==> src/rtl/cache_line_pkg.sv <==
// cache_line_pkg: geometry constants and FSM encoding shared by the line-fill cache controller.
package cache_line_pkg;
  localparam int DATA_W     = 32;
  localparam int SRAM_DW    = 64;
  localparam int SRAM_AW    = 19;
  localparam int LINE_WORDS = 4;
  localparam int CNT_W      = 16;
  localparam int LINE_W     = LINE_WORDS * DATA_W;
  localparam int BEATS      = LINE_W / SRAM_DW;
  localparam int BEAT_W     = BEATS > 1 ? $clog2(BEATS) : 1;
  localparam int WORD_OFF_W = LINE_WORDS > 1 ? $clog2(LINE_WORDS) : 1;
  localparam int LINE_OFF_W = $clog2(LINE_W / 8);
  localparam int WORD_SH    = $clog2(DATA_W / 8);
  localparam int BEAT_SH    = $clog2(SRAM_DW / 8);
  typedef enum logic [1:0] {IDLE, FILL, RESP, WRITE} state_e;
endpackage

==> src/rtl/cache_line_ctrl_if.sv <==
// cache_line_ctrl_if: MEM-stage, SRAM and cache-array signals of the line-fill controller.
interface cache_line_ctrl_if;
  import cache_line_pkg::*;
  logic [31:0]         addr;
  logic [DATA_W-1:0]   wdata;
  logic                mem_r_en;
  logic                mem_w_en;
  logic [DATA_W-1:0]   rdata;
  logic                ready;
  logic [SRAM_AW-1:0]  sram_address;
  logic [DATA_W-1:0]   sram_wdata;
  logic                sram_read;
  logic                sram_write;
  logic [SRAM_DW-1:0]  sram_rdata;
  logic                sram_ready;
  logic                hit;
  logic [DATA_W-1:0]   cache_rdata;
  logic                cache_r_en;
  logic                cache_w_en;
  logic                cache_invalidate;
  logic [LINE_W-1:0]   cache_fill_data;
  logic [CNT_W-1:0]    hit_cnt;
  logic [CNT_W-1:0]    miss_cnt;
  modport master (
    output addr, wdata, mem_r_en, mem_w_en, sram_rdata, sram_ready, hit, cache_rdata,
    input  rdata, ready, sram_address, sram_wdata, sram_read, sram_write,
           cache_r_en, cache_w_en, cache_invalidate, cache_fill_data, hit_cnt, miss_cnt
  );
  modport slave (
    input  addr, wdata, mem_r_en, mem_w_en, sram_rdata, sram_ready, hit, cache_rdata,
    output rdata, ready, sram_address, sram_wdata, sram_read, sram_write,
           cache_r_en, cache_w_en, cache_invalidate, cache_fill_data, hit_cnt, miss_cnt
  );
endinterface

==> src/rtl/cache_line_assembler.sv <==
// cache_line_assembler: collects SRAM beats into a cache line and selects the requested word.
module cache_line_assembler
  import cache_line_pkg::*;
(
  input  logic                  clk,
  input  logic                  rst,
  input  logic                  clr_i,
  input  logic                  we_i,
  input  logic [SRAM_DW-1:0]    beat_i,
  input  logic [WORD_OFF_W-1:0] sel_i,
  output logic [LINE_W-1:0]     line_o,
  output logic [BEAT_W-1:0]     beat_cnt_o,
  output logic                  last_o,
  output logic [DATA_W-1:0]     word_o
);
  logic [BEATS-1:0][SRAM_DW-1:0]     line_q;
  logic [LINE_WORDS-1:0][DATA_W-1:0] words;
  logic [BEAT_W-1:0]                 beat_cnt_q;
  always_ff @(posedge clk or negedge rst)
    if (!rst) begin
      line_q     <= '0;
      beat_cnt_q <= '0;
    end else if (clr_i) begin
      beat_cnt_q <= '0;
    end else if (we_i) begin
      line_q[beat_cnt_q] <= beat_i;
      beat_cnt_q         <= last_o ? '0 : beat_cnt_q + 1'b1;
    end
  assign last_o     = beat_cnt_q == BEAT_W'(BEATS - 1);
  assign beat_cnt_o = beat_cnt_q;
  assign line_o     = line_q;
  assign words      = line_q;
  assign word_o     = words[sel_i];
endmodule

==> src/rtl/cache_line_ctrl.sv <==
// cache_line_ctrl: write-through, no-write-allocate line-fill controller with hit/miss counters.
// Define WRITE_BUF_EN for a one-entry posted write buffer; otherwise stores block in WRITE.
module cache_line_ctrl
  import cache_line_pkg::*;
(
  input  logic             clk,
  input  logic             rst,
  cache_line_ctrl_if.slave bus
);
  state_e             state_q, state_d;
  logic [CNT_W-1:0]   hit_cnt_q, miss_cnt_q;
  logic               fill_start, beat_we, last, hit_inc, miss_inc, wb_block;
  logic               ready, inval, cwen;
  logic [BEAT_W-1:0]  beat_cnt;
  logic [LINE_W-1:0]  line;
  logic [DATA_W-1:0]  word;
  logic [SRAM_AW-1:0] fill_addr;
  logic               unused_ok;
  assign fill_addr = {bus.addr[SRAM_AW-1:LINE_OFF_W], {LINE_OFF_W{1'b0}}} + (SRAM_AW'(beat_cnt) << BEAT_SH);
  assign beat_we   = state_q == FILL && bus.sram_ready;
  assign unused_ok = ^bus.addr[31:SRAM_AW];
  cache_line_assembler u_asm (
    .clk        (clk),
    .rst        (rst),
    .clr_i      (fill_start),
    .we_i       (beat_we),
    .beat_i     (bus.sram_rdata),
    .sel_i      (bus.addr[WORD_SH +: WORD_OFF_W]),
    .line_o     (line),
    .beat_cnt_o (beat_cnt),
    .last_o     (last),
    .word_o     (word)
  );
`ifdef WRITE_BUF_EN
  logic [SRAM_AW-1:0] wb_addr_q;
  logic [DATA_W-1:0]  wb_data_q;
  logic               wb_vld_q;
  always_ff @(posedge clk or negedge rst)
    if (!rst) begin
      wb_vld_q  <= 1'b0;
      wb_addr_q <= '0;
      wb_data_q <= '0;
    end else if (inval) begin
      wb_vld_q  <= 1'b1;
      wb_addr_q <= bus.addr[SRAM_AW-1:0];
      wb_data_q <= bus.wdata;
    end else if (wb_vld_q && bus.sram_ready) begin
      wb_vld_q <= 1'b0;
    end
  assign wb_block         = wb_vld_q;
  assign bus.sram_write   = wb_vld_q;
  assign bus.sram_wdata   = wb_data_q;
  assign bus.sram_address = state_q == FILL ? fill_addr : wb_addr_q;
`else
  assign wb_block         = 1'b0;
  assign bus.sram_write   = state_q == WRITE;
  assign bus.sram_wdata   = bus.wdata;
  assign bus.sram_address = state_q == FILL ? fill_addr : bus.addr[SRAM_AW-1:0];
`endif
  always_ff @(posedge clk or negedge rst)
    if (!rst) state_q <= IDLE;
    else      state_q <= state_d;
  always_comb begin
    state_d    = state_q;
    ready      = 1'b0;
    inval      = 1'b0;
    cwen       = 1'b0;
    fill_start = 1'b0;
    hit_inc    = 1'b0;
    miss_inc   = 1'b0;
    unique case (state_q)
      IDLE:
        if (bus.mem_r_en) begin
          if (bus.hit) begin
            ready   = 1'b1;
            hit_inc = 1'b1;
          end else if (!wb_block) begin
            miss_inc   = 1'b1;
            fill_start = 1'b1;
            state_d    = FILL;
          end
        end else if (bus.mem_w_en) begin
`ifdef WRITE_BUF_EN
          ready = !wb_block;
          inval = !wb_block;
`else
          inval   = 1'b1;
          state_d = WRITE;
`endif
        end else begin
          ready = 1'b1;
        end
      FILL:  if (beat_we && last) state_d = RESP;
      RESP: begin
        cwen    = 1'b1;
        ready   = 1'b1;
        state_d = IDLE;
      end
      WRITE: begin
        ready = bus.sram_ready;
        if (bus.sram_ready) state_d = IDLE;
      end
    endcase
  end
  always_ff @(posedge clk or negedge rst)
    if (!rst) begin
      hit_cnt_q  <= '0;
      miss_cnt_q <= '0;
    end else begin
      if (hit_inc && !(&hit_cnt_q))   hit_cnt_q  <= hit_cnt_q + 1'b1;
      if (miss_inc && !(&miss_cnt_q)) miss_cnt_q <= miss_cnt_q + 1'b1;
    end
  assign bus.ready            = ready;
  assign bus.rdata            = state_q == RESP ? word : bus.cache_rdata;
  assign bus.sram_read        = state_q == FILL;
  assign bus.cache_r_en       = state_q == IDLE && bus.mem_r_en;
  assign bus.cache_w_en       = cwen;
  assign bus.cache_invalidate = inval;
  assign bus.cache_fill_data  = line;
  assign bus.hit_cnt          = hit_cnt_q;
  assign bus.miss_cnt         = miss_cnt_q;
endmodule
==> src/flat_wrapper.sv <==
// flat-port wrapper written by rule: the top's interface ports become plain ports
module cache_line_ctrl_flat import cache_line_pkg::*;
  (clk, rst, bus_addr, bus_wdata, bus_mem_r_en, bus_mem_w_en, bus_sram_rdata, bus_sram_ready, bus_hit, bus_cache_rdata, bus_rdata, bus_ready, bus_sram_address, bus_sram_wdata, bus_sram_read, bus_sram_write, bus_cache_r_en, bus_cache_w_en, bus_cache_invalidate, bus_cache_fill_data, bus_hit_cnt, bus_miss_cnt);
  cache_line_ctrl_if bus_i ();
  input  logic clk;
  input  logic rst;
  input wire logic [$bits(bus_i.addr)-1:0] bus_addr;
  input wire logic [$bits(bus_i.wdata)-1:0] bus_wdata;
  input wire logic [$bits(bus_i.mem_r_en)-1:0] bus_mem_r_en;
  input wire logic [$bits(bus_i.mem_w_en)-1:0] bus_mem_w_en;
  input wire logic [$bits(bus_i.sram_rdata)-1:0] bus_sram_rdata;
  input wire logic [$bits(bus_i.sram_ready)-1:0] bus_sram_ready;
  input wire logic [$bits(bus_i.hit)-1:0] bus_hit;
  input wire logic [$bits(bus_i.cache_rdata)-1:0] bus_cache_rdata;
  output wire logic [$bits(bus_i.rdata)-1:0] bus_rdata;
  output wire logic [$bits(bus_i.ready)-1:0] bus_ready;
  output wire logic [$bits(bus_i.sram_address)-1:0] bus_sram_address;
  output wire logic [$bits(bus_i.sram_wdata)-1:0] bus_sram_wdata;
  output wire logic [$bits(bus_i.sram_read)-1:0] bus_sram_read;
  output wire logic [$bits(bus_i.sram_write)-1:0] bus_sram_write;
  output wire logic [$bits(bus_i.cache_r_en)-1:0] bus_cache_r_en;
  output wire logic [$bits(bus_i.cache_w_en)-1:0] bus_cache_w_en;
  output wire logic [$bits(bus_i.cache_invalidate)-1:0] bus_cache_invalidate;
  output wire logic [$bits(bus_i.cache_fill_data)-1:0] bus_cache_fill_data;
  output wire logic [$bits(bus_i.hit_cnt)-1:0] bus_hit_cnt;
  output wire logic [$bits(bus_i.miss_cnt)-1:0] bus_miss_cnt;
  assign bus_i.addr = bus_addr;
  assign bus_i.wdata = bus_wdata;
  assign bus_i.mem_r_en = bus_mem_r_en;
  assign bus_i.mem_w_en = bus_mem_w_en;
  assign bus_i.sram_rdata = bus_sram_rdata;
  assign bus_i.sram_ready = bus_sram_ready;
  assign bus_i.hit = bus_hit;
  assign bus_i.cache_rdata = bus_cache_rdata;
  assign bus_rdata = bus_i.rdata;
  assign bus_ready = bus_i.ready;
  assign bus_sram_address = bus_i.sram_address;
  assign bus_sram_wdata = bus_i.sram_wdata;
  assign bus_sram_read = bus_i.sram_read;
  assign bus_sram_write = bus_i.sram_write;
  assign bus_cache_r_en = bus_i.cache_r_en;
  assign bus_cache_w_en = bus_i.cache_w_en;
  assign bus_cache_invalidate = bus_i.cache_invalidate;
  assign bus_cache_fill_data = bus_i.cache_fill_data;
  assign bus_hit_cnt = bus_i.hit_cnt;
  assign bus_miss_cnt = bus_i.miss_cnt;
  cache_line_ctrl u_core (.clk(clk), .rst(rst), .bus(bus_i));
endmodule
==> config.mk <==
export PLATFORM = ihp-sg13g2
export DESIGN_NAME = cache_line_ctrl_flat
export DESIGN_NICKNAME = d
export VERILOG_FILES = /design/src/rtl/cache_line_pkg.sv /design/src/rtl/cache_line_ctrl_if.sv /design/src/rtl/cache_line_assembler.sv /design/src/rtl/cache_line_ctrl.sv /design/src/flat_wrapper.sv
export SDC_FILE = /design/constraint.sdc
export NUM_CORES = 1
export LEC_CHECK = 0
export BUFFER_PORTS_ARGS = -buffer_cell sg13g2_buf_2
export CORE_UTILIZATION = 44
export DETAILED_ROUTE_END_ITERATION = 10
export PLACE_DENSITY = 0.85
export SYNTH_ARGS = -nofsm -noshare
export SYNTH_HDL_FRONTEND = slang
export SYNTH_HIERARCHICAL = 1
export SYNTH_SLANG_ARGS = --single-unit
==> constraint.sdc <==
create_clock -name clk -period 1.2 [get_ports clk]
set_input_delay 0.24 -clock clk [delete_from_list [all_inputs] [get_ports clk]]
set_output_delay 0.24 -clock clk [all_outputs]
set_load 0.03 [all_outputs]
# Word-level counts from Yosys, hierarchy flattened
# Cells that the tools add are included.
dict set report totals {
  regBits 163
  inputBits 166
  output_inout_bits 249
  wordCells 64
}
dict set report op_classes {
  add_sub_neg 4
  n_lt_le_gt_ge 3
  n_eq_ne 7
  mux 29
  bitwise 1
  reduce_logical 14
}
# operator n
set ops {}
lappend ops {{128-bit bitwise mux} 1}
lappend ops {{32-bit binary-select mux with 2-bit select} 1}
lappend ops {{64-bit demux with 1-bit select} 1}
lappend ops {{32-bit 2-to-1 mux} 2}
lappend ops {{64-bit 2-to-1 mux} 1}
lappend ops {{16-bit by 1-bit adder with 16-bit output (second input constant)} 2}
lappend ops {{16-bit AND reduction} 2}
lappend ops {{19-bit by 4-bit adder with 19-bit output} 1}
lappend ops {{19-bit 2-to-1 mux} 1}
lappend ops {{1-bit 2-to-1 mux} 15}
lappend ops {{2-bit 2-to-1 mux} 5}
lappend ops {{2-bit case mux with 4 select lines} 1}
lappend ops {{1-bit logical AND} 6}
lappend ops {{3-bit inequality test (second input constant)} 2}
lappend ops {{2-bit == test (second input constant)} 2}
lappend ops {{4-bit AND reduction} 1}
lappend ops {{2-bit by 3-bit < comparator with 1-bit output (second input constant)} 1}
lappend ops {{1-bit case mux with 3 select lines} 1}
lappend ops {{2-bit by 1-bit == test with 1-bit output (second input constant)} 1}
lappend ops {{1-bit zero test} 2}
lappend ops {{2-bit zero test} 1}
lappend ops {{1-bit by 2-bit < comparator with 1-bit output (second input constant)} 1}
lappend ops {{2-bit by 1-bit inequality test with 1-bit output (second input constant)} 1}
lappend ops {{2-bit inequality test (second input constant)} 1}
lappend ops {{other kinds (5)} 5}

# Longest topological paths before layout
# Gate-level depths: netlist (run 1).
dict set report depth {
  word_depth 5
  depth_mapped 9
}

# Cells and area by module
# Netlist (run 1), hierarchy kept.
# mod n_inst cells_per_inst area_each_um2
set by_module_without_submodules {}
lappend by_module_without_submodules {cache_line_assembler 1 317 10499.9}
lappend by_module_without_submodules {cache_line_ctrl 1 277 4234.8}

# Worst setup path after synthesis (run 1)
# Ideal clock, no wire load.
dict set report synth_path {
  path_kind {register -> register}
  start {register u_core.state_q[0]}
  end {register u_core.u_asm.line_q (netlist bit u_core/u_asm/line_o[0])}
  setup_time_ns 0.123
  t_arrival_ns 1.172
  slack_ns -0.094
  path_stages_with_launch 10
  synth_period_minus_slack_ns 1.294
  path_cell_list {dfrbpq_1 > buf_4 > nand2b_1 > inv_1 > and2_1 > inv_1 > nor3_2 > buf_8 > buf_8 > mux2_1}
}
# item line
set synth_rtl {}
lappend synth_rtl {{start, declared} cache_line_ctrl.sv:10} ;# state_e state_q, state_d;
lappend synth_rtl {{start signal, assigned} cache_line_ctrl.sv:62} ;# else state_q <= state_d;
lappend synth_rtl {{2-bit by 1-bit == test with 1-bit output} --}
lappend synth_rtl {{via bus_sram_read} flat_wrapper.sv:19} ;# output wire logic [$bits(bus_i.sram_read)-1:0] bus_sram_read;
lappend synth_rtl {{1-bit logical AND} cache_line_ctrl.sv:20} ;# assign beat_we = state_q == FILL && bus.sram_ready;
lappend synth_rtl {{via u_core.beat_we} cache_line_ctrl.sv:12} ;# logic fill_start, beat_we, last, hit_inc, miss_inc, wb_block;
lappend synth_rtl {{2-bit AND reduction (no line)} --}
lappend synth_rtl {{end signal, assigned by index} cache_line_assembler.sv:26} ;# line_q[beat_cnt_q] <= beat_i;
lappend synth_rtl {{end, declared} cache_line_assembler.sv:16} ;# logic [BEATS-1:0][SRAM_DW-1:0] line_q;
# The timed path passes the listed nets, and every way through them passes these cells.
# A chain may end at the register's enable or synchronous reset.

# Final worst setup path (run 1)
dict set report layout_path {
  start {register u_core.state_q[0]}
  end {output bus_rdata[0]}
}
dict set report layout_via {
  elab_chain_cells 2
}
# item line
set layout_rtl {}
lappend layout_rtl {{2-bit == test} cache_line_ctrl.sv:114} ;# assign bus.rdata = state_q == RESP ? word : bus.cache_rdata;
lappend layout_rtl {{32-bit 2-to-1 mux} cache_line_ctrl.sv:114}
lappend layout_rtl {{end, declared} flat_wrapper.sv:15} ;# output wire logic [$bits(bus_i.rdata)-1:0] bus_rdata;
# No other way between the ends.

==> results.yml, run 1 <==
final_layout:
  drive_above_1_share: 0.469
  fin_cells: 1005
  syn2layout_area_growth_pct: 43.2
  regArea_mm2: 0.00799
  n_antenna_cell: 0
  fin_nets: 1170
  multiInputGateArea_mm2: 0.00586
  nFillCells: 1437
clocking:
  root_buffer: "buf_8"
  cts_tree: "built"
  clk_latency_ns: 0.36
  clk_pin_slew_ns: 0.03
  htree_levels: 5
  cts.path.max_buffers: 3
  cts_sinks: 163
  cts_buffers: 49
  cts_hold_buf: 0
sta:
  slew_viol_final: 0
  rsz0062_at_grt: "true"
  hold_viol: 0
  holdWs_ns: 0.0735
  worst_pin_slew_ns: 0.365
  setup_tns_ns: -25.34
  period_needed_ns: 1.47
  post-route-period-util: 1.23
  relSlewSlack: 0.854
  fin_ws_ns: -0.271
  timing.fmax_ghz: 0.680
  clock-skew-final_ns: 0.00345
  setup-violations-final: 191
  drv_fanout: 1
detailed_routing:
  drtAntennaViolNets: 0
  first_pass_iters: 4
  vias: 6142
  wl_per_cell_um: 37.1
  viasPerCell: 6.11
  drt_iter0_drc: 288
  totalWireLength_um: 37300
  post-route-drc-count: 0
critical_path:
  worst-endpoint-required_ns: 0.96
  crit_buf_inv: 4
  critPathKind: "reg2out"
  cpMostUsedCell: "buf_8"
  end_kind: "output pin"
  crit_path_max_fanout: 6
  crit_path_max_incr_delay_ns: 0.19
  cp_slowest_cell: "dfrbpq_2"
  cp.arrival_ns: 1.23
  crit_chain: "buf_8 > nand2b_2 > buf_8 > buf_8 > mux2_1 > buf_8"
  crit_path_start_kind: "register"
  critPathTopFamily: "buffers and inverters"
placed_design:
  dp_hpwl_um: 28400
  placedCellCount: 927
  io_buffer_count: 307
  gp_congestion: 0.572
global_routing:
  grt_max_degree: 17
  grt_pass1_vias: 6436
  antenna_found_initial: 0
  grt_usage: 0.0994
  grt.overflow.total: 0
  grt_pass1_wl_um: 53000
yosys:
  synth_compound_area_frac: 0.0150
  syn-instance-count: 594
  netlist_area_mm2: 0.0147
  synth_mux_area_frac: 0.290
  synth_flop_cell: "dfrbpq_1"
  synth_comb_area_leader: "multiplexers"
  syn_avg_cell_area_um2: 24.8
  ys_seq_area_frac: 0.542
  synth-xor-area-share: 0.0118
  yosys_warnings: 5
  ys_ff_latch: 163
  synth-simple-area-share: 0.0696
  syn_nets: 760
  synth_cell_types: 34
power_and_ir_drop:
  netSwitchingFraction: 0.293
  clockPowerShare: 0.201
  p_sw_mw: 8.33
  power.total_mw: 28.4
  ir_worst_vdd_v: 0.0169
  p_int_mw: 20.1
  power_density_mw_per_mm2: 1350
  p_leak_nw: 990
  comb_power_share: 0.380
  pwr-share-seq: 0.419
floorplan:
  dieHeight_um: 218
  die_w_um: 218
  taps: 0
  placeableCoreArea_mm2: 0.0331
  dieArea_mm2: 0.0475
  row_count: 48
  start_util: 0.445
  ios: 415
job:
  maxCapViolCount: 0
status:
  violations: "fanout limit, setup timing"
  status: "finished, violations left"
worst_hold_path:
  hold_path.class: "in2reg"
-- cell usage in the layout, fill, tap and decap left out, types with 2 or more instances in the layout --
cell type  count
buf_2        286
mux2_1       168
dfrbpq_1     161
buf_8        103
buf_1         52
buf_16        36
mux4_1        32
nand2_1       18
a21oi_1       17
nor4_2        13
inv_1         12
nand3_1       11
nand2b_1      10
and2_1        10
buf_4          9
nor2_1         9
xor2_1         9
nor3_2         8
nand4_1        6
o21ai_1        4
inv_2          3
nor2_2         3
nand2_2        3
or2_1          3
xnor2_1        3
and4_1         2
a21oi_2        2
nand3b_1       2
dfrbpq_2       2
-- power groups by stage --
stage	Combinational, mW	Sequential, mW	Clock (mW)
after global placement	9.14	11.8	0
after global routing	11.3	12.1	6.03
after detailed placement	9.27	11.9	0
after floorplan	3.90	13.6	0
final	10.8	11.9	5.72
after CTS	10.4	11.9	5.78
-- area by class of cell --
cell class                 instances  area share
inverter                          12     0.00335
clock inverter                     3    0.000774
timing repair buffer             437       0.268
sequential                       163       0.379
clock buffer                      49      0.0713
multi-input combinational        341       0.278
-- Yosys cell counts (all sizes together), types with 3 or more instances --
master,number,share of area
xor2,9,0.0089
and2,10,0.0062
mux2,168,0.21
dfrbpq,163,0.54
nand2b,11,0.0068
a21oi,19,0.012
or2,4,0.0026
inv,12,0.0044
nand4,6,0.0044
xnor2,3,0.0030
nor3,9,0.0070
nand2,21,0.011
nand3,11,0.0068
buf,78,0.068
nor4,13,0.012
mux4,32,0.083
o21ai,4,0.0025
nor2,12,0.0062
-- sequential cells by signal, indices dropped and copies added, names as in the netlist --
signal                   flops
u_core/bus.miss_cnt         16
u_core/state_q               2
u_core/u_asm/line_o        128
u_core/u_asm/beat_cnt_o      1
u_core/bus.hit_cnt          16
-- stage by stage --
step,cell area [um^2],setup slack [ns],utilization
final,21100,-0.271,0.638
after global routing,21100,-0.355,0.638
after floorplan,14700,-0.0192,-
after CTS,20500,-0.350,0.620
after detailed placement,18000,-0.103,0.544
after global placement,18000,-0.0641,0.544
-- worst reg2reg max path, stage delays in order, from the launching register on --
cell and delay (ns):
dfrbpq_2 0.19, buf_1 0.08, buf_8 0.08, buf_1 0.08, nor2_2 0.07, buf_2 0.10
buf_1 0.08, nand4_1 0.12, buf_4 0.13, nor4_2 0.14, mux2_1 0.20
-- kinds of logic after synthesis --
| group | after synthesis |
|---|---|
| xor+xnor | 12 |
| compound gates | 24 |
| flops | 163 |
| buf+inv | 90 |
| simple gates | 105 |
| mux | 200 |
-- worst paths after layout --
check	from	endpoint	slack (ns)	cells past startpoint
max in group asynchronous	rst	u_core/u_asm/line_o[100]	0.64	4
setup reg to reg	u_core/state_q[0]	u_core/bus.miss_cnt[14]	-0.19	10
hold reg to reg	u_core/bus.hit_cnt[12]	u_core/bus.hit_cnt[12]	0.29	1
min in group asynchronous	rst	u_core/u_asm/line_o[120]	0.18	2
setup / recovery	u_core/state_q[0]	bus_rdata[0]	-0.27	6
hold / removal	bus_sram_rdata[56]	u_core/u_asm/line_o[56]	0.07	2
-- layer usage --
layer | wire [um] | global-route usage | vias to the layer above
Metal1 | - | - | 3101
Metal2 | 21700 | 0.266 | 2916
Metal3 | 14800 | 0.143 | 125
Metal4 | 743 | 0.00176 | 0
Metal5 | 0 | 0 | -
-- what timing repair did --
| item | in CTS | in global routing |
|---|---|---|
| setup endpoints to repair | 49 | 202 |
| gates cloned | 0 | 0 |
| setup buffers | 16 | 12 |
| pin swaps | 11 | 13 |
| gates resized for setup | 116 | 40 |
Note: power is estimated with default switching activity, not from simulation.
==> run 2, diff against run 1 <==
--- a/config.mk
+++ b/config.mk
@@ -6,6 +6,7 @@
 export NUM_CORES = 1
 export LEC_CHECK = 0
 export BUFFER_PORTS_ARGS = -buffer_cell sg13g2_buf_2
+export CORE_MARGIN = 20
 export CORE_UTILIZATION = 44
 export DETAILED_ROUTE_END_ITERATION = 10
 export PLACE_DENSITY = 0.85
==> run 2 against run 1 <==
The flow still finishes with violations (fanout limit, setup timing). Hold slack got worse by 0.011 ns. Count of clock-buffer cells in the layout did not move. Global-route usage is 0.70 points higher. Design area is 1.7% lower. Sequential power hardly changed. Critical endpoint is now bus_rdata[21]. Largest cell class unchanged. Largest power group unchanged.
==> results.yml, run 2 (synthesized netlist as in run 1, its figures left out) <==
placed_design:
  io_buffer_count: 307
  gp_congestion: 0.553
  placedCellCount: 923
  dp_hpwl_um: 29600
critical_path:
  crit_path_start_kind: "register"
  setup.worst_path.start: "u_core/state_q[1]"
  worst-endpoint-required_ns: 0.96
  cp.arrival_ns: 1.18
  worstReg2RegEnd: "u_core/bus.miss_cnt[14]"
  crit_path_max_fanout: 8
  end_kind: "output pin"
  critPathKind: "reg2out"
  rr_worst_depth: 9
  reg2reg_slack_ns: -0.09
  r2r_start: "u_core/state_q[1]"
sta:
  period_needed_ns: 1.42
  timing.fmax_ghz: 0.705
  drv_fanout: 1
  setup_tns_ns: -8.06
  hold_viol: 0
  slew_viol_final: 0
  worst_pin_slew_ns: 0.329
  clock-skew-final_ns: 0.0145
  rsz0062_at_grt: "true"
  post-route-period-util: 1.18
  fin_ws_ns: -0.218
  setup-violations-final: 118
  holdWs_ns: 0.0623
  relSlewSlack: 0.869
clocking:
  cts_buffers: 49
  cts_tree: "built"
  cts_sinks: 163
  htree_levels: 5
  cts_hold_buf: 0
  clk_latency_ns: 0.38
  cts.path.max_buffers: 3
  clk_pin_slew_ns: 0.03
  root_buffer: "buf_8"
power_and_ir_drop:
  comb_power_share: 0.372
  power_density_mw_per_mm2: 1380
  p_sw_mw: 8.75
  clockPowerShare: 0.205
  netSwitchingFraction: 0.306
  ir_worst_vdd_v: 0.0219
  pwr-share-seq: 0.423
  p_leak_nw: 962
  power.total_mw: 28.6
  p_int_mw: 19.8
detailed_routing:
  wl_metal2_um: 22600
  drtAntennaViolNets: 0
  vias: 6366
  viasPerCell: 6.39
  drt_iter0_drc: 392
  maxUsedRoutingLayer: "Metal5"
  post-route-drc-count: 0
  first_pass_iters: 4
  dr_wl_metal4_um: 1490
  totalWireLength_um: 41700
  wl_per_cell_um: 41.8
  dr_wl_metal3_um: 17600
final_layout:
  multiInputGateArea_mm2: 0.00584
  fin_cells: 997
  final_cell_mix: "buf_2 (294), mux2_1 (165), dfrbpq_1 (161), buf_8 (107), buf_1 (39)"
  largest_register_ffs: 128
  drive_above_1_share: 0.477
  nFillCells: 1395
  regArea_mm2: 0.00799
  layout_commonest_cell: "buf_2"
  fin_nets: 1162
  syn2layout_area_growth_pct: 40.8
  n_antenna_cell: 0
global_routing:
  grt.overflow.total: 0
  grt_usage: 0.106
  grt_pass1_vias: 6615
  grt_max_degree: 17
  antenna_found_initial: 0
  grt_pass1_wl_um: 57600
floorplan:
  die_w_um: 223
  start_util: 0.455
  taps: 0
  placeableCoreArea_mm2: 0.0324
  dieHeight_um: 223
  ios: 415
  row_count: 47
  dieArea_mm2: 0.0497
worst_hold_path:
  min_from: "bus_sram_rdata[13]"
  min_to: "u_core/u_asm/line_o[13]"
  hold_path.class: "in2reg"
  min_path_cells: 2
status:
  violations: "fanout limit, setup timing"
  status: "finished, violations left"
job:
  maxCapViolCount: 0
[run 2: metal layers]
layer / up-vias / track usage
Metal5: - / 0
Metal4: 2 / 0.00812
Metal3: 183 / 0.156
Metal2: 3101 / 0.275
Metal1: 3080 / -
[run 2: through the flow]
| step | setup slack [ns] | area [um^2] | util |
|---|---|---|---|
| floorplan | -0.0192 | 14700 | - |
| global placement | -0.0599 | 17900 | 0.554 |
| detailed placement | -0.0804 | 17900 | 0.554 |
| CTS | -0.294 | 20400 | 0.629 |
| global route | -0.263 | 20700 | 0.640 |
| finish | -0.218 | 20700 | 0.640 |
[run 2: worst max-delay path: stages, from the launching register on]
cell	delay, ns
dfrbpq_2	0.19
buf_8	0.07
nand2b_2	0.07
buf_8	0.11
buf_16	0.09
mux2_1	0.17
buf_8	0.10
[run 2: final cells by class]
type | count | area share
Clock buffer | 49 | 0.0725
Clock inverter | 3 | 0.000787
Inverter | 12 | 0.00359
Multi-Input combinational cell | 341 | 0.282
Sequential cell | 163 | 0.385
Timing Repair Buffer | 429 | 0.257
[run 2: worst max-delay path by stage]
stage / to / cells after the start
after floorplan: u_core/u_asm/line_o[0] / 9
after global placement: bus_rdata[25] / 6
after detailed placement: bus_rdata[5] / 6
after CTS: bus_rdata[3] / 6
after global routing: bus_rdata[21] / 6
final: bus_rdata[21] / 6
[run 2: repair_timing]
item                       in CTS  in global routing
resized for setup             111                 31
setup buffers                   9                 13
setup endpoints to repair      90                195
pin swaps                       6                 13
[run 2: power groups by stage]
stage	sequential [mW]	combinational, mW	clock, mW
4_1_cts	12.0	10.3	5.82
3_3_place_gp	11.9	9.04	0
5_1_grt	12.3	11.1	6.11
6_report	12.1	10.6	5.85
3_5_place_dp	12.0	9.17	0
2_1_floorplan	13.6	3.90	0
==> run 3, diff against run 2 <==
--- a/config.mk
+++ b/config.mk
@@ -5,9 +5,10 @@
 export SDC_FILE = /design/constraint.sdc
 export NUM_CORES = 1
 export LEC_CHECK = 0
+export ABC_AREA = 1
 export BUFFER_PORTS_ARGS = -buffer_cell sg13g2_buf_2
 export CORE_MARGIN = 20
-export CORE_UTILIZATION = 44
+export CORE_UTILIZATION = 46
 export DETAILED_ROUTE_END_ITERATION = 10
 export PLACE_DENSITY = 0.85
 export SYNTH_ARGS = -nofsm -noshare
==> run 3 against run 2 <==
The run still ends with fanout limit, setup timing unresolved. Count of clock-buffer cells in the layout is 1 higher. Combinational power up 24%. Global-route usage rose by 1.5 points. Flip-flop and latch count unchanged. Setup slack worse by 0.16 ns. Critical path depth rose by 5. Sequential power down 3%. Total power up 7.5%. Non-clock buffer count rose by 161. Critical endpoint is now u_core/bus.hit_cnt[6].
==> results.yml, run 3 <==
power_and_ir_drop:
  comb_power_share: 0.427
  p_int_mw: 20.4
  pwr-share-seq: 0.381
  clockPowerShare: 0.192
  power_density_mw_per_mm2: 1170
  p_leak_nw: 937
  netSwitchingFraction: 0.338
  ir_worst_vdd_v: 0.0325
  p_sw_mw: 10.4
job:
  maxCapViolCount: 0
final_layout:
  nFillCells: 1460
  syn2layout_area_growth_pct: 53.4
  drive_above_1_share: 0.469
  fin_nets: 1888
  layout_commonest_cell: "buf_2"
  fin_cells: 1724
  final_cell_mix: "buf_2 (305), nand2_1 (269), nand2_2 (246), nand3_1 (165), dfrbpq_1 (153)"
  n_antenna_cell: 0
  largest_register_ffs: 128
placed_design:
  dp_hpwl_um: 39700
  io_buffer_count: 307
  placedCellCount: 1612
  gp_congestion: 0.629
  place_ws_ns: -0.225
floorplan:
  row_count: 50
  start_util: 0.470
  dieHeight_um: 233
  placeableCoreArea_mm2: 0.0363
  die_w_um: 233
  ios: 415
  dieArea_mm2: 0.0541
  taps: 0
critical_path:
  setup.worst_path.start: "u_core/bus.hit_cnt[1]"
  end_kind: "register"
  cp.arrival_ns: 1.83
  rr_worst_depth: 11
  crit_chain: "nand2_2 > nor3_2 > nand4_1 > nor3_2 > nand3_1 > nor3_2 > nand3_1 > buf_2 > buf_4 > nand3_1 > nand2_2"
  crit_path_max_fanout: 7
  r2r_start: "u_core/bus.hit_cnt[1]"
  worst-endpoint-required_ns: 1.45
  worstReg2RegEnd: "u_core/bus.hit_cnt[6]"
  cp_slowest_cell: "dfrbpq_2"
  critPathKind: "reg2reg"
  crit_path_start_kind: "register"
  crit_path_max_incr_delay_ns: 0.19
  reg2reg_slack_ns: -0.38
clocking:
  clk_pin_slew_ns: 0.03
  cts.path.max_buffers: 3
  cts_tree: "built"
  clk_latency_ns: 0.37
  cts_buffers: 49
  root_buffer: "buf_8"
  cts_hold_buf: 0
  htree_levels: 5
  cts_sinks: 163
global_routing:
  grt_pass1_vias: 9647
  grtUsagemetal3: 0.182
  global_route.usage.metal2: 0.317
  antenna_found_initial: 0
  grt_pass1_wl_um: 74600
  grt_max_degree: 17
  gr-usage-metal4: 0.00257
  grt_usage: 0.122
  gr-max-usage-layer: "Metal2"
  grt.overflow.total: 0
yosys:
  netlist_area_mm2: 0.0171
  syn_nets: 1369
  synth_cell_types: 25
  syn-instance-count: 1203
  yosys_warnings: 5
  ys_ff_latch: 163
  synth_largest_area_cell: "dfrbpq_1"
  ys_top_cells_by_area: "dfrbpq_1 (47%), nand2_1 (21%), nand3_1 (8.8%), nor2b_1 (4.3%), mux2_1 (3.5%)"
  ys_seq_area_frac: 0.468
  ys_top_cells_by_count: "nand2_1 (491), nand3_1 (165), dfrbpq_1 (163)"
  yosysMostFrequentCell: "nand2_1"
  syn_avg_cell_area_um2: 14.2
  synth_flop_cell: "dfrbpq_1"
  synth_top_area_frac: 0.468
detailed_routing:
  vias: 10900
  first_pass_iters: 5
  drt_iter0_drc: 865
  post-route-drc-count: 0
  totalWireLength_um: 57900
  viasPerCell: 6.31
  drtAntennaViolNets: 0
  wl_per_cell_um: 33.6
status:
  violations: "fanout limit, setup timing"
  status: "finished, violations left"
worst_hold_path:
  min_path_cells: 3
  min_to: "u_core/u_asm/line_o[62]"
  min_from: "bus_sram_rdata[62]"
  hold_path.class: "in2reg"
sta:
  clock-skew-final_ns: 0.00746
  slew_viol_final: 0
  hold_viol: 0
  setup_tns_ns: -37.58
  relSlewSlack: 0.907
  worst_pin_slew_ns: 0.234
  fin_ws_ns: -0.377
  drv_fanout: 1
  period_needed_ns: 1.58
  post-route-period-util: 1.31
  timing.fmax_ghz: 0.634
  rsz0062_at_grt: "true"
  holdWs_ns: 0.0457
  setup-violations-final: 203
==> run 3: cell type report <==
cell class              count  area (um^2)  area share
clock buffers              50         1510      0.0577
clock inverters             3         16.3    0.000624
inverters                  34          216     0.00825
multi-input cells         884         8410       0.321
flip-flops and latches    163         8000       0.306
repair buffers            590         8020       0.306
==> run 3: through the flow <==
step,util,instance area [um^2],total power [mW]
2_1_floorplan,-,17200,17.1
3_3_place_gp,0.580,21000,20.9
3_5_place_dp,0.580,21000,21.2
4_1_cts,0.648,23500,27.9
5_1_grt,0.721,26200,31.8
6_report,0.721,26200,30.7
==> run 3: timing repair <==
action | CTS | global route
pin swaps | 19 | 110
setup buffers | 28 | 40
setup endpoints to repair | 149 | 203
gates resized for setup | 130 | 364
==> run 3: worst max path at each step <==
stage	slack (ns)	endpoint
after floorplan	-0.54	u_core/bus.miss_cnt[4]
after global placement	-0.14	u_core/bus.hit_cnt[6]
after detailed placement	-0.23	u_core/bus.miss_cnt[6]
after CTS	-0.25	bus_rdata[23]
after global routing	-0.46	u_core/bus.hit_cnt[6]
final	-0.38	u_core/bus.hit_cnt[6]
==> run 3: per-layer routing <==
metal   vias up  wire length, um
Metal5        -               33
Metal4        7             4800
Metal3      666            23500
Metal2     5247            29600
Metal1     4950                -
==> run 3: power groups by stage <==
| stage | registers [mW] | logic (mW) | clock network (mW) |
|---|---|---|---|
| floorplan | 12.9 | 4.17 | 0 |
| global placement | 11.5 | 9.47 | 0 |
| detailed placement | 11.5 | 9.69 | 0 |
| CTS | 11.4 | 10.7 | 5.84 |
| global route | 11.9 | 13.8 | 6.16 |
| finish | 11.7 | 13.1 | 5.89 |
==> run 3: cell families after synthesis <==
group,synth area share
AND/OR/NAND/NOR,0.386
flip-flops,0.468
buffers and inverters,0.0899
multiplexers,0.0351
AO/OA/AOI/OAI,0.00861
XOR/XNOR,0.0128
==> run 3: critical path: cells and delay by family (launching register included) <==
family        cells  cell delay, ns
simple gates      9            1.03
flops             1            0.19
buf+inv           2            0.23
